### config.mk
export PLATFORM = asap7
export DESIGN_NAME = resp_fifo_sync_flat
export DESIGN_NICKNAME = d
export VERILOG_FILES = /design/src/rtl/resp_fifo_sync_pkg.sv /design/src/rtl/resp_fifo_sync_if.sv /design/src/rtl/resp_fifo_ram.sv /design/src/rtl/resp_fifo_sync.sv /design/src/flat_wrapper.sv
export SDC_FILE = /design/constraint.sdc
export NUM_CORES = 1
export LEC_CHECK = 0
export CAP_MARGIN = 30
export CORE_ASPECT_RATIO = 1.2
export CORE_UTILIZATION = 35
export CORNER = BC
export DETAILED_ROUTE_END_ITERATION = 8
export DONT_BUFFER_PORTS = 1
export MAX_ROUTING_LAYER = M5
export PLACE_DENSITY = 0.6
export SLEW_MARGIN = 25
export SYNTH_ARGS = -nofsm -noshare
export SYNTH_HDL_FRONTEND = slang
export SYNTH_SLANG_ARGS = --single-unit
### constraint.sdc
# times in ps, capacitances in fF
create_clock -name clk -period 550 [get_ports clk]
set_input_delay 27.5 -clock clk [delete_from_list [all_inputs] [get_ports clk]]
set_output_delay 27.5 -clock clk [all_outputs]
set_load 2 [all_outputs]
### src/rtl/resp_fifo_sync_pkg.sv
// resp_fifo_sync_pkg: shared bridge FIFO defaults and depth helper
package resp_fifo_sync_pkg;
    localparam int FIFO_WIDTH = 32;
    localparam int FIFO_ADDRBITS = 4;
    function automatic int unsigned fifo_depth(input int unsigned addrbits);
        return 32'd1 << addrbits;
    endfunction
endpackage

### src/rtl/resp_fifo_sync_if.sv
// resp_fifo_sync_if: write/read/status bundle of the single-clock response FIFO
interface resp_fifo_sync_if import resp_fifo_sync_pkg::*; #(
    parameter int WIDTH = FIFO_WIDTH,
    parameter int ADDRBITS = FIFO_ADDRBITS
);
    logic flush, wen, ren, rvalid, eflag, fflag, aempty, afull, ovf, udf;
    logic [WIDTH-1:0] wdata, rdata;
    logic [ADDRBITS:0] count;
    modport master(
        output flush, wdata, wen, ren,
        input rdata, rvalid, eflag, fflag, aempty, afull, count, ovf, udf
    );
    modport slave(
        input flush, wdata, wen, ren,
        output rdata, rvalid, eflag, fflag, aempty, afull, count, ovf, udf
    );
endinterface

### src/rtl/resp_fifo_ram.sv
// resp_fifo_ram: DEPTH x WIDTH storage, one write port, one registered read port
module resp_fifo_ram import resp_fifo_sync_pkg::*; #(
    parameter int WIDTH = FIFO_WIDTH,
    parameter int ADDRBITS = FIFO_ADDRBITS,
    parameter bit FWD = 1'b0
) (
    input  logic                clk,
    input  logic                rst,
    input  logic                we,
    input  logic                re,
    input  logic [ADDRBITS-1:0] waddr,
    input  logic [ADDRBITS-1:0] raddr,
    input  logic [WIDTH-1:0]    wdata,
    output logic [WIDTH-1:0]    rdata
);
    logic [WIDTH-1:0] mem [fifo_depth(ADDRBITS)];
    always_ff @(posedge clk)
        if (we) mem[waddr] <= wdata;
    always_ff @(posedge clk)
        if (rst) rdata <= '0;
        else if (re) rdata <= (FWD && we && waddr == raddr) ? wdata : mem[raddr];
endmodule

### src/rtl/resp_fifo_sync.sv
// resp_fifo_sync: single-clock response FIFO with flags, sticky errors, flush and optional FWFT
module resp_fifo_sync import resp_fifo_sync_pkg::*; #(
    parameter int WIDTH = FIFO_WIDTH,
    parameter int ADDRBITS = FIFO_ADDRBITS,
    parameter int AF_THRESH = 14,
    parameter int AE_THRESH = 2,
    parameter int FWFT = 0
) (
    input logic clk,
    input logic reset,
    resp_fifo_sync_if.slave bus
);
    localparam logic [ADDRBITS:0] DEPTH = (ADDRBITS+1)'(fifo_depth(ADDRBITS));
    localparam logic [ADDRBITS:0] AF = (ADDRBITS+1)'(AF_THRESH);
    localparam logic [ADDRBITS:0] AE = (ADDRBITS+1)'(AE_THRESH);
    localparam bit SHOW = (FWFT != 0);
    logic [ADDRBITS:0] wptr, rptr, rptr_n;
    logic ren_acc, wen_acc, rv_q, ovf_q, udf_q;
    always_comb begin
        ren_acc = bus.ren && !bus.eflag && !bus.flush;
        wen_acc = bus.wen && (!bus.fflag || ren_acc) && !bus.flush;
        rptr_n = rptr + (ADDRBITS+1)'(ren_acc);
    end
    always_ff @(posedge clk)
        if (reset) begin
            wptr <= '0;
            rptr <= '0;
            rv_q <= 1'b0;
            ovf_q <= 1'b0;
            udf_q <= 1'b0;
        end else if (bus.flush) begin
            wptr <= '0;
            rptr <= '0;
            rv_q <= 1'b0;
        end else begin
            wptr <= wptr + (ADDRBITS+1)'(wen_acc);
            rptr <= rptr_n;
            rv_q <= ren_acc;
            ovf_q <= ovf_q | (bus.wen & bus.fflag & !ren_acc);
            udf_q <= udf_q | (bus.ren & bus.eflag);
        end
    assign bus.count = wptr - rptr;
    assign bus.eflag = bus.count == '0;
    assign bus.fflag = bus.count == DEPTH;
    assign bus.aempty = bus.count <= AE;
    assign bus.afull = bus.count >= AF;
    assign bus.ovf = ovf_q;
    assign bus.udf = udf_q;
    assign bus.rvalid = SHOW ? !bus.eflag : rv_q;
    resp_fifo_ram #(.WIDTH(WIDTH), .ADDRBITS(ADDRBITS), .FWD(SHOW)) ram (
        .clk(clk),
        .rst(reset),
        .we(wen_acc),
        .re(ren_acc || (SHOW && wen_acc)),
        .waddr(wptr[ADDRBITS-1:0]),
        .raddr(SHOW ? rptr_n[ADDRBITS-1:0] : rptr[ADDRBITS-1:0]),
        .wdata(bus.wdata),
        .rdata(bus.rdata)
    );
endmodule

### src/flat_wrapper.sv
// flat-port wrapper written by rule: the top's interface ports become plain ports
module resp_fifo_sync_flat import resp_fifo_sync_pkg::*;
#(
    parameter int WIDTH = FIFO_WIDTH,
    parameter int ADDRBITS = FIFO_ADDRBITS,
    parameter int AF_THRESH = 14,
    parameter int AE_THRESH = 2,
    parameter int FWFT = 0
)
  (clk, reset, bus_flush, bus_wdata, bus_wen, bus_ren, bus_rdata, bus_rvalid, bus_eflag, bus_fflag, bus_aempty, bus_afull, bus_count, bus_ovf, bus_udf);
  resp_fifo_sync_if #(.WIDTH(WIDTH), .ADDRBITS(ADDRBITS)) bus_i ();
  input logic clk;
  input logic reset;
  input wire logic [$bits(bus_i.flush)-1:0] bus_flush;
  input wire logic [$bits(bus_i.wdata)-1:0] bus_wdata;
  input wire logic [$bits(bus_i.wen)-1:0] bus_wen;
  input wire logic [$bits(bus_i.ren)-1:0] bus_ren;
  output wire logic [$bits(bus_i.rdata)-1:0] bus_rdata;
  output wire logic [$bits(bus_i.rvalid)-1:0] bus_rvalid;
  output wire logic [$bits(bus_i.eflag)-1:0] bus_eflag;
  output wire logic [$bits(bus_i.fflag)-1:0] bus_fflag;
  output wire logic [$bits(bus_i.aempty)-1:0] bus_aempty;
  output wire logic [$bits(bus_i.afull)-1:0] bus_afull;
  output wire logic [$bits(bus_i.count)-1:0] bus_count;
  output wire logic [$bits(bus_i.ovf)-1:0] bus_ovf;
  output wire logic [$bits(bus_i.udf)-1:0] bus_udf;
  assign bus_i.flush = bus_flush;
  assign bus_i.wdata = bus_wdata;
  assign bus_i.wen = bus_wen;
  assign bus_i.ren = bus_ren;
  assign bus_rdata = bus_i.rdata;
  assign bus_rvalid = bus_i.rvalid;
  assign bus_eflag = bus_i.eflag;
  assign bus_fflag = bus_i.fflag;
  assign bus_aempty = bus_i.aempty;
  assign bus_afull = bus_i.afull;
  assign bus_count = bus_i.count;
  assign bus_ovf = bus_i.ovf;
  assign bus_udf = bus_i.udf;
  resp_fifo_sync #(.WIDTH(WIDTH), .ADDRBITS(ADDRBITS), .AF_THRESH(AF_THRESH), .AE_THRESH(AE_THRESH), .FWFT(FWFT)) u_core (.clk(clk), .reset(reset), .bus(bus_i));
endmodule
==> After elaboration in Yosys (flattened, before gate mapping) <==
Memory sizes are Yosys's and may differ from the RTL's. A register that Yosys moved wholly into a read port is not among the register bits.
Cells that the tools add are included.
Widths: inputs -> output; s select.
{ "op_classes": {"n_shift": 0, "mul": 0, "div": 0, "n_mux": 2, "magnitude_cmp": 2, "reduce_logical": 11, "add_sub_neg": 3, "n_bitwise": 5, "eq_ne": 1} }
{ "ops": {"columns": ["operator", "count"], "rows": [
  ["$add 5x1->5", 2],
  ["$eq 5x5->1 const B", 1],
  ["$ge 5x4->1 const B", 1],
  ["$le 5x2->1 const B", 1],
  ["$logic_not 5->1", 1],
  ["$sub 5x5->5", 1],
  ["$logic_and 1x1->1", 4],
  ["$logic_not 1->1", 4],
  ["$and 1x1->1", 3],
  ["$mux 1", 2],
  ["$or 1x1->1", 2],
  ["$reduce_or 2->1", 1],
  ["$logic_or 1x1->1", 1]
]} }
{ "word_totals": {"latch_bits": 0, "output_inout_bits": 44, "mem_count": 1, "romBits": 0, "input_bits": 37, "regBits": 13, "mem_bits_rw": 512} }
{ "memory_table": {"columns": ["name", "depth", "word_bits", "read_ports", "rd_ports_with_merged_regs", "wr", "line", "text"], "rows": [
  ["u_core.ram.mem", 16, 32, 1, 1, 1, "resp_fifo_ram.sv:16", "logic [WIDTH-1:0] mem [fifo_depth(ADDRBITS)];"]
]} }

==> Logic depth before layout (Yosys ltp) <==
Gate-level depths: netlist of run 1.
{ "logic_depth": {"ltp_word": 10, "ltp_mapped": 18, "ltp_nobuf": 10} }

==> Hierarchy <==
Synthesis of run 1 repeated with hierarchy kept, for this count alone.
{ "unflattened": {"cells_unflattened": 2838, "hier_area_um2": 362.357} }
{ "by_module_without_submodules": {"columns": ["mod", "instances", "area_per_inst_um2", "cells_per_inst"], "rows": [
  ["resp_fifo_ram", 1, 348.987, 2724],
  ["resp_fifo_sync", 1, 13.370, 114]
]} }

==> Least setup slack after synthesis of run 1 <==
No wires, ideal clock.
{ "synth_timing": {"path_type": "reg2reg", "startpoint": "reg u_core.rptr[0]", "endpoint": "mem u_core.ram.mem[3][10] (netlist bit)", "required_ps": 534.8, "arrival_ps": 385.8, "slack_ps": 149.1, "stages_incl_launch_ff": 18, "n_path_buf": 7, "cell_sequence": "DFFHQNx1 BUFx2 INVx2 BUFx2 BUFx2 BUFx2 NAND2x1 FAx1 XNOR2x1 XNOR2x2 OR3x1 AO21x1 BUFx6f OA211x2 BUFx4f NAND2x2 BUFx3 AO21x1"} }
{ "synth_between": {"elab_chain_len": 10, "elab_cells_between_ends": 12, "cone_classes": "1 x add/sub; 1 x eq/ne; 2 x mux; 8 x reduce/logical"} }
{ "synth_lines": {"columns": ["item", "line", "text"], "rows": [
  ["from (decl)", "resp_fifo_sync.sv:17", "logic [ADDRBITS:0] wptr, rptr, rptr_n;"],
  ["from (signal assigned)", "resp_fifo_sync.sv:37", "rptr <= rptr_n;"],
  ["$sub 5x5->5 *", "resp_fifo_sync.sv:42", "assign bus.count = wptr - rptr;"],
  ["via bus_count[2]", "flat_wrapper.sv:24", "output wire logic [$bits(bus_i.count)-1:0] bus_count;"],
  ["$logic_not 5->1", "resp_fifo_sync.sv:43", "assign bus.eflag = bus.count == '0;"],
  ["$logic_not 1->1", null, null],
  ["$logic_and 1x1->1 (2 in a row)", "resp_fifo_sync.sv:20", "ren_acc = bus.ren && !bus.eflag && !bus.flush;"],
  ["$logic_or 1x1->1 *", "resp_fifo_sync.sv:21", "wen_acc = bus.wen && (!bus.fflag || ren_acc) && !bus.flush;"],
  ["$logic_and 1x1->1 * (2 in a row)", "resp_fifo_sync.sv:21", null],
  ["$mux 1 *", "resp_fifo_ram.sv:18", "if (we) mem[waddr] <= wdata;"],
  ["$mux 1 (implied by the code) *", "resp_fifo_ram.sv:18", null],
  ["to (decl)", "resp_fifo_ram.sv:16", null]
]} }
Mark *: on every way through the listed nets, which the timed path passes. The rest lies on a longest branch.

==> Worst setup path in the final report of run 1 <==
{ "layout_timing": {"startpoint": "reg u_core.wptr[1]", "endpoint": "mem u_core.ram.mem[15][2] (netlist bit)"} }
{ "layout_between": {"elab_chain_len": 10, "elab_cells_between_ends": 12, "cone_classes": "1 x add/sub; 1 x eq/ne; 2 x mux; 8 x reduce/logical"} }
{ "layout_lines": {"columns": ["item", "line", "text"], "rows": [
  ["from (decl)", "resp_fifo_sync.sv:17", null],
  ["from (signal assigned)", "resp_fifo_sync.sv:36", "wptr <= wptr + (ADDRBITS+1)'(wen_acc);"],
  ["$sub 5x5->5 *", "resp_fifo_sync.sv:42", null],
  ["via bus_count[2]", "flat_wrapper.sv:24", null],
  ["$logic_not 5->1", "resp_fifo_sync.sv:43", null],
  ["$logic_not 1->1", null, null],
  ["$logic_and 1x1->1 (2 in a row)", "resp_fifo_sync.sv:20", null],
  ["$logic_or 1x1->1 *", "resp_fifo_sync.sv:21", null],
  ["$logic_and 1x1->1 * (2 in a row)", "resp_fifo_sync.sv:21", null],
  ["$mux 1 *", "resp_fifo_ram.sv:18", null],
  ["$mux 1 (implied by the code) *", "resp_fifo_ram.sv:18", null]
]} }
Marks and branches as above.

==> results of run 1 <==
-- cell families (layout without fill, tap and decap cells) --
logic type | count (synthesis) | count (layout) | share of synthesized area [%]
flops | 557 | 557 | 42.3
fa+ha+maj | 2 | 2 | 0.0873
buf+inv | 831 | 788 | 12.4
xor+xnor | 9 | 9 | 0.380
compound gates | 961 | 961 | 24.5
simple gates | 893 | 893 | 20.4
-- synthesized netlist by cell type (2+ instances only) --
cell / number / area share (%)
OR4x1: 2 / 0.053
DFFHQNx1: 557 / 42
NAND2x1: 118 / 2.7
OR3x1: 7 / 0.16
OA211x2: 39 / 1.2
BUFx3: 47 / 1.1
BUFx2: 227 / 4.3
AND2x2: 269 / 6.1
AO21x1: 740 / 17
OAI21x1: 6 / 0.18
NOR2x1: 6 / 0.14
BUFx4f: 3 / 0.091
XOR2x2: 3 / 0.13
AO221x1: 129 / 4.9
INVx1: 529 / 6.0
XNOR2x2: 5 / 0.21
AOI21x1: 5 / 0.15
AND3x1: 489 / 11
OA21x2: 38 / 1.0
BUFx6f: 21 / 0.80
-- timing repair --
| item | in CTS | in global routing |
|---|---|---|
| endpoints found under the hold margin | 525 | 0 |
| hold buffers | 165 | 0 |
| setup buffers | 0 | 0 |
| gates resized for setup | 0 | 0 |
| setup endpoints to repair | 0 | 0 |
-- state kept, by name, summed over array words and instances, names as in the netlist --
signal	flops
u_core.ram.mem	512
u_core.ram.rdata	32
u_core.rptr	5
u_core.wptr	5
u_core.bus.ovf	1
u_core.bus.rvalid	1
u_core.bus.udf	1
-- metal layers --
layer | GRT usage, % | up-vias | part of all wire [%] | wire, um
M7 | - | - | 0 | 0
M6 | - | 0 | 0 | 0
M5 | 0.940 | 0 | 1.1 | 105
M4 | 1.48 | 97 | 8.3 | 812
M3 | 20.2 | 1497 | 51 | 4970
M2 | 21.7 | 15100 | 40 | 3870
M1 | - | 10600 | - | -
-- through the flow --
stage / cell area, sq um / hold slack [ps]
global placement: 374 / 22.9
CTS: 398 / 0.122
detailed placement: 374 / 23.1
finish: 398 / 5.62
floorplan: 384 / 35.2
global route: 398 / 1.27
-- layout make-up --
class,count,area [sq um]
Fill cell,5216,694
Multi-Input combinational cell,1865,174
Sequential cell,557,162
Inverter,532,23.4
Timing Repair Buffer,208,16.5
Clock buffer,44,11.0
Tap cell,336,9.80
Clock inverter,4,0.292
-- placed cells by master, fill, tap and decap left out, types with 2 or more instances in the layout --
cell	instances
NAND2x1	118
OA21x2	38
BUFx16f	24
OR4x1	2
BUFx12	4
AND3x1	486
BUFx8	3
OR3x1	7
INVx3	5
NOR2x1	5
DFFHQNx1	556
AND2x2	269
AO221x1	129
BUFx4f	3
BUFx6f	13
OAI21x1	6
BUFx2	173
BUFx3	30
AO21x1	739
AOI21x1	5
XNOR2x2	5
AND3x2	3
INVx1	529
OA211x2	39
XOR2x2	3
BUFx24	2
-- worst min path at each step --
stage                        start                     to  slack [ps]  depth (start not counted)
global placement             reset         u_core.bus.ovf          23                          1
detailed placement           reset         u_core.bus.udf          23                          1
finish               bus_wdata[19]  u_core.ram.mem[7][19]           6                          5
global route          bus_wdata[1]   u_core.ram.mem[3][1]           1                          5
CTS                  bus_wdata[19]  u_core.ram.mem[7][19]         0.1                          5
floorplan           u_core.bus.ovf         u_core.bus.ovf          35                          1
-- power by group through the flow --
stage	Combinational, mW	Clock [mW]	Sequential [mW]
2_1_floorplan	0.202	0	1.68
5_1_grt	0.265	1.14	1.62
6_report	0.254	1.10	1.62
3_5_place_dp	0.205	0	1.68
4_1_cts	0.252	1.10	1.63
3_3_place_gp	0.204	0	1.68
-- worst reg2reg max path, stage delays in order, from the launching register on --
cell and delay, ps:
DFFHQNx1 66, INVx4 15, FAx1 31, XNOR2x1 22, XNOR2x2 32, OR3x1 26, AO21x1 33, OA211x2 51
NAND2x1 79, BUFx6f 34, AO21x1 36
==> run metrics, run 1 <==
Clock Sink Count=around 560; Sw Share=23.1%; Reg2Reg Setup Slack=between 100 and 150 ps; crit-path leading delay family=compound AO/OA/AOI/OAI gates; Final Wtd Congestion=0.590; Pleak=between 200 and 300 nW; most used cell, CP=AO21x1; Placement Rows=between 100 and 150; largest net degree at the start of global routing=147; Remaining DRCs=0; first-pass GRT wire length=14400 um; buffers and inverters on the worst path=2; CP startpoint=u_core.wptr[1]; CTS Buffer Depth=3; setup violators final=0; max-slew violation count=0; Root Buffer=BUFx8; fin nets=between 3000 and 4000; drt pass-1 iters=6; Rel. slew slack=around 23%; fin worst setup slack=between 100 and 150 ps; Clk Latency, worst-skew pair=about 79 ps; post-layout util=a little over a third; Fmax achieved=between 2000 and 2500 MHz; CTS tree=built; Inst Count DP=between 3000 and 4000; number of I/O pins=~80; Die W=32.2 um; Critical Setup Path Class=reg2reg; Crit. End Element=register; critical path data arrival time=about 500 ps; antenna cell count=0; average wire per cell in the routed design=between 2 and 3 um; Max IR drop VDD=roughly 3.4 mV; ys flop type=DFFHQNx1; FFs w/ async S/R, synth=0%; Setup Skew=approximately 10 ps; synthesis-to-layout area growth=3.50%; CP max-delay cell=NAND2x1; syn_area_per_cell=0.118 sq um; CP peak stage delay=70 ps; global route overflow=0; Yosys cell types=33; unrepaired setup endpoints after global routing=false; Seq pwr share=a little over half; Worst path depth=10; Critical Path End=u_core.ram.mem[15][2]; clock power share=around 37%; Tightest Pin Transition=246 ps; Core Region=between 1000 and 1500 sq um; Crit Path Max Fanout=19; DRT antenna net count=0; via/cell ratio=roughly 7.7; element type at the critical path start=register; Initial Util=35.2%; Ys Warns=1; Combinational Power Share=about 8.5%; switching pwr=roughly 0.69 mW; post-route insts no fill=3546; Pwr Total=around 3.0 mW; DR iter-0 viols=approximately 630; PortBufs=0; Placement Setup Slack=around 120 ps; via count=about 27000; Sum Neg Setup Slack=0 ps; dpl hpwl=roughly 5000 um; sequential cell area fraction in the yosys report=42.3%; CTS clock-pin slew for the worst setup and hold paths=roughly 18 ps; FF-to-FF End=u_core.ram.mem[15][2]; Int Pwr=around 2.3 mW; worst hold path type=in2reg; Max Cap Viol=0; FF-to-FF Start=u_core.wptr[1]; final hold vios=0; status=complete, no violations; cells after synthesis=3253; chip height=between 30 and 40 um; Overall Global Routing Usage=around an eighth; Pwr Density=around 7500 nW/um^2; Post-Syn Area=between 300 and 400 sq um; CP Cell Sequence=INVx4 > FAx1 > XNOR2x1 > XNOR2x2 > OR3x1 > AO21x1 > OA211x2 > NAND2x1 > BUFx6f > AO21x1; Synth Register Bits=around 560; ratio of cells with drive above 1 in the final layout=between 15 and 20%; Synth Net Count=about 3300; H-tree Lvls=1; vias in the first global route=around 24000; die area=between 1000 and 1500 sq um; post-layout minimum cycle time=438 ps; Critical Path RT=just over 600 ps; WL final=about 10000 um; Num CTS Buffers=26; R2R depth=10; Final period util=about four fifths
(Power assumes the default switching activity.)
==> run 2, diff against run 1 <==
Settings changed: ABC_AREA set to 1.
Clock period 550 ps to 410 ps, I/O delays scaled along.
==> run metrics, run 2 <==
Seq pwr share=about half; Die W=35.9 um; buffers and inverters on the worst path=5; switching pwr=1.08 mW; Clock Sink Count=557; max-slew violation count=0; drt pass-1 iters=4; Overall Global Routing Usage=12.0%; element type at the critical path start=register; setup violators final=0; ratio of cells with drive above 1 in the final layout=about 16%; Yosys cell types=32; CP peak stage delay=about 55 ps; Max Cap Viol=0; number of I/O pins=between 80 and 90; H-tree Lvls=1; cell area after layout=~500 sq um; dpl hpwl=6890 um; clock power share=a little under two fifths; final hold vios=0; most frequent cells in the layout=DFFHQNx1 (553), INVx1 (534), NAND2x1 (518); syn_area_per_cell=~0.12 sq um; Pleak=approximately 340 nW; CP max-delay cell=DFFHQNx3; hold depth=4; Fmax achieved=~2500 MHz; unrepaired setup endpoints after global routing=false; most frequent cell after synthesis=DFFHQNx1; Root Buffer=BUFx8; Crit Path Max Fanout=42; Synth area leaders=DFFHQNx1 (34%), NAND3x1 (16%), OAI21x1 (12%); Combinational Power Share=about a tenth; most used cell, CP=NAND2x1; CP Cell Sequence=INVx3 > NAND2x1 > FAx1 > INVx1 > XOR2x2 > NAND2x1 > INVx1 > OAI21x1 > NOR2x2 > AOI21x1 > NAND3x2 > BUFx24 > OAI21x1 > NAND2x1 > BUFx2; Ys Warns=1; Yosys top cell by area=DFFHQNx1; via/cell ratio=7.66; status=complete, no violations; largest net degree at the start of global routing=between 100 and 150; commonest non-fill, non-tap cell in the layout=DFFHQNx1; Initial Util=a little over a third; crit-path leading delay family=simple AND/OR/NAND/NOR gates; first-pass GRT wire length=17800 um; vias in the first global route=29900; # fillers=around 6600; Max IR drop VDD=4.81 mV; Synth Net Count=around 4000; Num CTS Buffers=30; die area=1530 sq um; Placement Setup Slack=between 20 and 30 ps; wire length on M3=6000 um; Post-Syn Area=482 sq um; fin nets=~3900; Placement Rows=150; largest register by flop count=u_core.ram.mem; Setup Skew=between 10 and 15 ps; Pwr Density=roughly 8300 nW/um^2; chip height=42.7 um; Sw Share=25.4%; critical path data arrival time=468 ps; post-layout minimum cycle time=about 390 ps; global route overflow=0; flip-flop and latch area=163 sq um; average wire per cell in the routed design=~2.8 um; Worst path depth=15; Final Wtd Congestion=between 0.5 and 0.6; Synth top area share=approximately a third; PortBufs=0; via count=~33000; R2R depth=15; Int Pwr=about 3.2 mW; worst hold path type=in2reg; Critical Path RT=between 400 and 500 ps; FFs w/ async S/R, synth=0%; Sum Neg Setup Slack=0 ps; Core Region=1370 sq um; Remaining DRCs=0; Tightest Pin Transition=about 230 ps; fin worst setup slack=15.2 ps; Crit. End Element=register; CTS clock-pin slew for the worst setup and hold paths=about 16 ps; Synth Register Bits=roughly 560; placed cell area=~480 sq um; Final period util=~96%; M4 WL=between 800 and 900 um; multi-input logic area=267 sq um; cells after synthesis=3902; biggest regs=u_core.ram.mem (512), u_core.ram.rdata (32); M2 wire length=4930 um; sequential cell area fraction in the yosys report=around a third; synth cell count leaders=DFFHQNx1 (557), INVx1 (540), NAND2x1 (518); max reg flops=roughly 510; ys flop type=DFFHQNx1; CTS tree=built; DR iter-0 viols=about 420; WL final=around 12000 um; Clk Latency, worst-skew pair=roughly 82 ps; DRT antenna net count=0; Critical Setup Path Class=reg2reg; antenna cell count=0; synthesis-to-layout area growth=5.58%; Rel. slew slack=28.6%; CTS Buffer Depth=3
[run 2: what timing repair did]
item,CTS,global route
hold endpoints to repair,541,0
setup buffers,0,5
resized for setup,0,0
hold buffers,219,0
setup endpoints to repair,0,3
[run 2: worst register-to-register path, stage delays in order (launching register included)]
cell and delay, ps:
DFFHQNx3 55, INVx3 12, NAND2x1 13, FAx1 17, INVx1 14, XOR2x2 31
NAND2x1 10, INVx1 10, OAI21x1 12, NOR2x2 15, AOI21x1 34, NAND3x2 53
BUFx24 40, OAI21x1 43, NAND2x1 13, BUFx2 14
[run 2: area by class of cell]
| class | instances | area share (%) |
|---|---|---|
| repair buffers | 352 | 6.25 |
| well taps | 376 | 2.15 |
| clock inverters | 5 | 0.120 |
| flip-flops and latches | 557 | 31.9 |
| clock buffers | 49 | 2.38 |
| multi-input cells | 2401 | 52.5 |
| inverters | 545 | 4.73 |
[run 2: power by group through the flow]
stage / Sequential [mW] / Combinational (mW) / Clock, mW
2_1_floorplan: 2.25 / 0.371 / 0
3_3_place_gp: 2.26 / 0.347 / 0
3_5_place_dp: 2.26 / 0.350 / 0
4_1_cts: 2.19 / 0.454 / 1.63
5_1_grt: 2.18 / 0.474 / 1.68
6_report: 2.18 / 0.453 / 1.61
[run 2: cells by family (layout without fill, tap and decap cells)]
kind of cell             count (synthesis)  after routing  share of synthesized area [%]
AO/OA/AOI/OAI                         1211           1211                           25.9
AND/OR/NAND/NOR                       1180           1180                           28.8
buffers and inverters                  944            951                           11.2
flip-flops                             557            557                           33.7
XOR/XNOR                                 9              9                          0.305
adder cells (fa/ha/maj)                  1              1                         0.0423
[run 2: per-stage QoR]
stage               std cells  hold WS, ps  power (mW)  util (%)
floorplan                3902         27.6        2.62         -
global placement         4004         26.8        2.60      35.0
detailed placement       4006         26.9        2.61      35.0
CTS                      4279        0.406        4.27      37.1
global route             4285         2.23        4.34      37.1
finish                   4285         6.83        4.25      37.1
[run 2: path summary, 6_finish.rpt]
| path | to | from | slack, ps |
|---|---|---|---|
| max reg2reg | u_core.ram.mem[1][23] | u_core.rptr[0] | 15 |
| max | u_core.ram.mem[1][23] | u_core.rptr[0] | 15 |
| min reg2reg | u_core.ram.mem[14][6] | u_core.ram.mem[14][6] | 42 |
| min | u_core.ram.mem[0][2] | bus_wdata[2] | 7 |
[run 2: layer usage]
layer | track usage, % | up-vias | share of wire (%)
M3 | 19.7 | 1386 | 50
M2 | 22.7 | 18800 | 41
M6 | - | 0 | 0
M5 | 0.960 | 0 | 1.3
M1 | - | 12500 | -
M4 | 1.10 | 111 | 7.1
M7 | - | - | 0
==> run 3, diff against run 2 <==
--- a/config.mk
+++ b/config.mk
@@ -6,13 +6,13 @@
 export NUM_CORES = 1
 export LEC_CHECK = 0
-export ABC_AREA = 1
+export ABC_AREA = 0
 export CAP_MARGIN = 30
 export CORE_ASPECT_RATIO = 1.2
-export CORE_UTILIZATION = 35
+export CORE_UTILIZATION = 45
 export CORNER = BC
 export DETAILED_ROUTE_END_ITERATION = 8
 export DONT_BUFFER_PORTS = 1
 export MAX_ROUTING_LAYER = M5
-export PLACE_DENSITY = 0.6
+export PLACE_DENSITY = 0.71
 export SLEW_MARGIN = 25
 export SYNTH_ARGS = -nofsm -noshare
==> constraint.sdc (replaced) <==
# times in ps, capacitances in fF
create_clock -name clk -period 410 [get_ports clk]
set_input_delay 41 -clock clk [delete_from_list [all_inputs] [get_ports clk]]
set_output_delay 41 -clock clk [all_outputs]
set_load 2 [all_outputs]
==> run metrics, run 3 (same netlist as run 1, synthesis figures left out) <==
Hold Buf Count CTS=95; first-pass GRT wire length=13600 um; WL final=9140 um; Final Wtd Congestion=approximately 0.60; number of I/O pins=81; Sum Neg Setup Slack=0 ps; PostCTS Resize Cnt=0; Final period util=between 90% and 100%; CTS tree=built; DR iter-0 viols=roughly 800; Die W=28.7 um; chip height=roughly 34 um; fin nets=3190; # fillers=4221; Rel. slew slack=38.5%; Tightest Pin Transition=a little under 200 ps; ratio of cells with drive above 1 in the final layout=about 18%; max-slew violation count=0; Inst Count DP=about 3300; global route overflow=0; commonest non-fill, non-tap cell in the layout=AO21x1; Setup Skew=between 10 and 15 ps; biggest regs=u_core.ram.mem (512), u_core.ram.rdata (32); Max IR drop VDD=8.40 mV; Crit. End Element=register; CTS clock-pin slew for the worst setup and hold paths=between 15 and 20 ps; Initial Util=a little under half; synthesis-to-layout area growth=2.63%; antenna cell count=0; postcts setup bufs=0; Crit Path Max Fanout=~150; setup violators final=0; worst hold path type=in2reg; element type at the critical path start=register; max reg flops=just over 500; Root Buffer=BUFx8; unrepaired setup endpoints after global routing=false; via count=about 27000; final hold vios=0; most frequent cells in the layout=AO21x1 (739), DFFHQNx1 (556), INVx1 (529); DRT antenna net count=0; Core Region=848 sq um; Clock Sink Count=557; post-layout minimum cycle time=397 ps; status=complete, no violations; Placement Rows=between 100 and 150; Fmax achieved=roughly 2500 MHz; average wire per cell in the routed design=~2.6 um; vias in the first global route=between 20000 and 25000; largest register by flop count=u_core.ram.mem; Placement Setup Slack=34.1 ps; post-route insts no fill=3464; Overall Global Routing Usage=14.1%; Pwr Density=between 10000 and 15000 nW/um^2; H-tree Lvls=1; Pleak=278 nW; die area=975 sq um; critical path data arrival time=~460 ps; Critical Path RT=~470 ps; PortBufs=0; Clk Latency, worst-skew pair=80 ps; Num CTS Buffers=26; Remaining DRCs=0; fin worst setup slack=12.6 ps; largest net degree at the start of global routing=about 150; dpl hpwl=5150 um; CTS Buffer Depth=3; via/cell ratio=roughly 7.9; Max Cap Viol=0; Critical Setup Path Class=reg2reg; drt pass-1 iters=4
-- run 3: final cells by class --
cell class	count	area, sq um	share of cell area, %
multi-input cells	1865	174	44.2
well taps	296	8.63	2.19
clock inverters	5	0.394	0.0998
repair buffers	170	14.7	3.73
flip-flops and latches	557	162	41.2
inverters	532	23.4	5.94
clock buffers	39	10.5	2.67
-- run 3: final timing paths --
kind / depth (start not counted) / to / from / slack, ps
min: 3 / u_core.ram.mem[15][0] / bus_wdata[0] / 3
min reg2reg: 2 / u_core.ram.mem[14][2] / u_core.ram.mem[14][2] / 45
max: 8 / u_core.ram.rdata[3] / u_core.rptr[0] / 13
max reg2reg: 8 / u_core.ram.rdata[3] / u_core.rptr[0] / 13
-- run 3: metrics by stage --
step                      power, mW  instance area [sq um]  utilization, %  hold slack, ps
after floorplan                2.52                    384               -            35.2
after global placement         2.52                    376            44.3            35.9
after detailed placement       2.53                    376            44.4            36.1
after CTS                      3.94                    394            46.5           0.215
after global routing           4.01                    394            46.5           0.887
final                          3.94                    394            46.5            2.59
-- run 3: routing by layer --
metal	wire (um)	GRT usage (%)	part of all wire, %
M2	3470	26.1	38
M3	4540	23.4	50
M4	1030	1.78	11
M5	104	0.991	1.1
M6	0	-	0
M7	0	-	0
-- run 3: worst max-delay path, stage by stage, from the launching register on --
cell,delay (ps)
DFFHQNx3,58
BUFx6f,43
BUFx6f,54
AND2x2,43
AO21x1,17
AO221x1,23
AO221x1,24
NAND2x1,17
OA211x2,24
-- run 3: where the power goes --
group | switching (mW) | leakage [nW] | internal, mW | total, mW
Sequential | 0.0345 | 90.2 | 2.14 | 2.18
Clock | 0.713 | 10.7 | 0.729 | 1.44
Combinational | 0.157 | 177 | 0.165 | 0.323
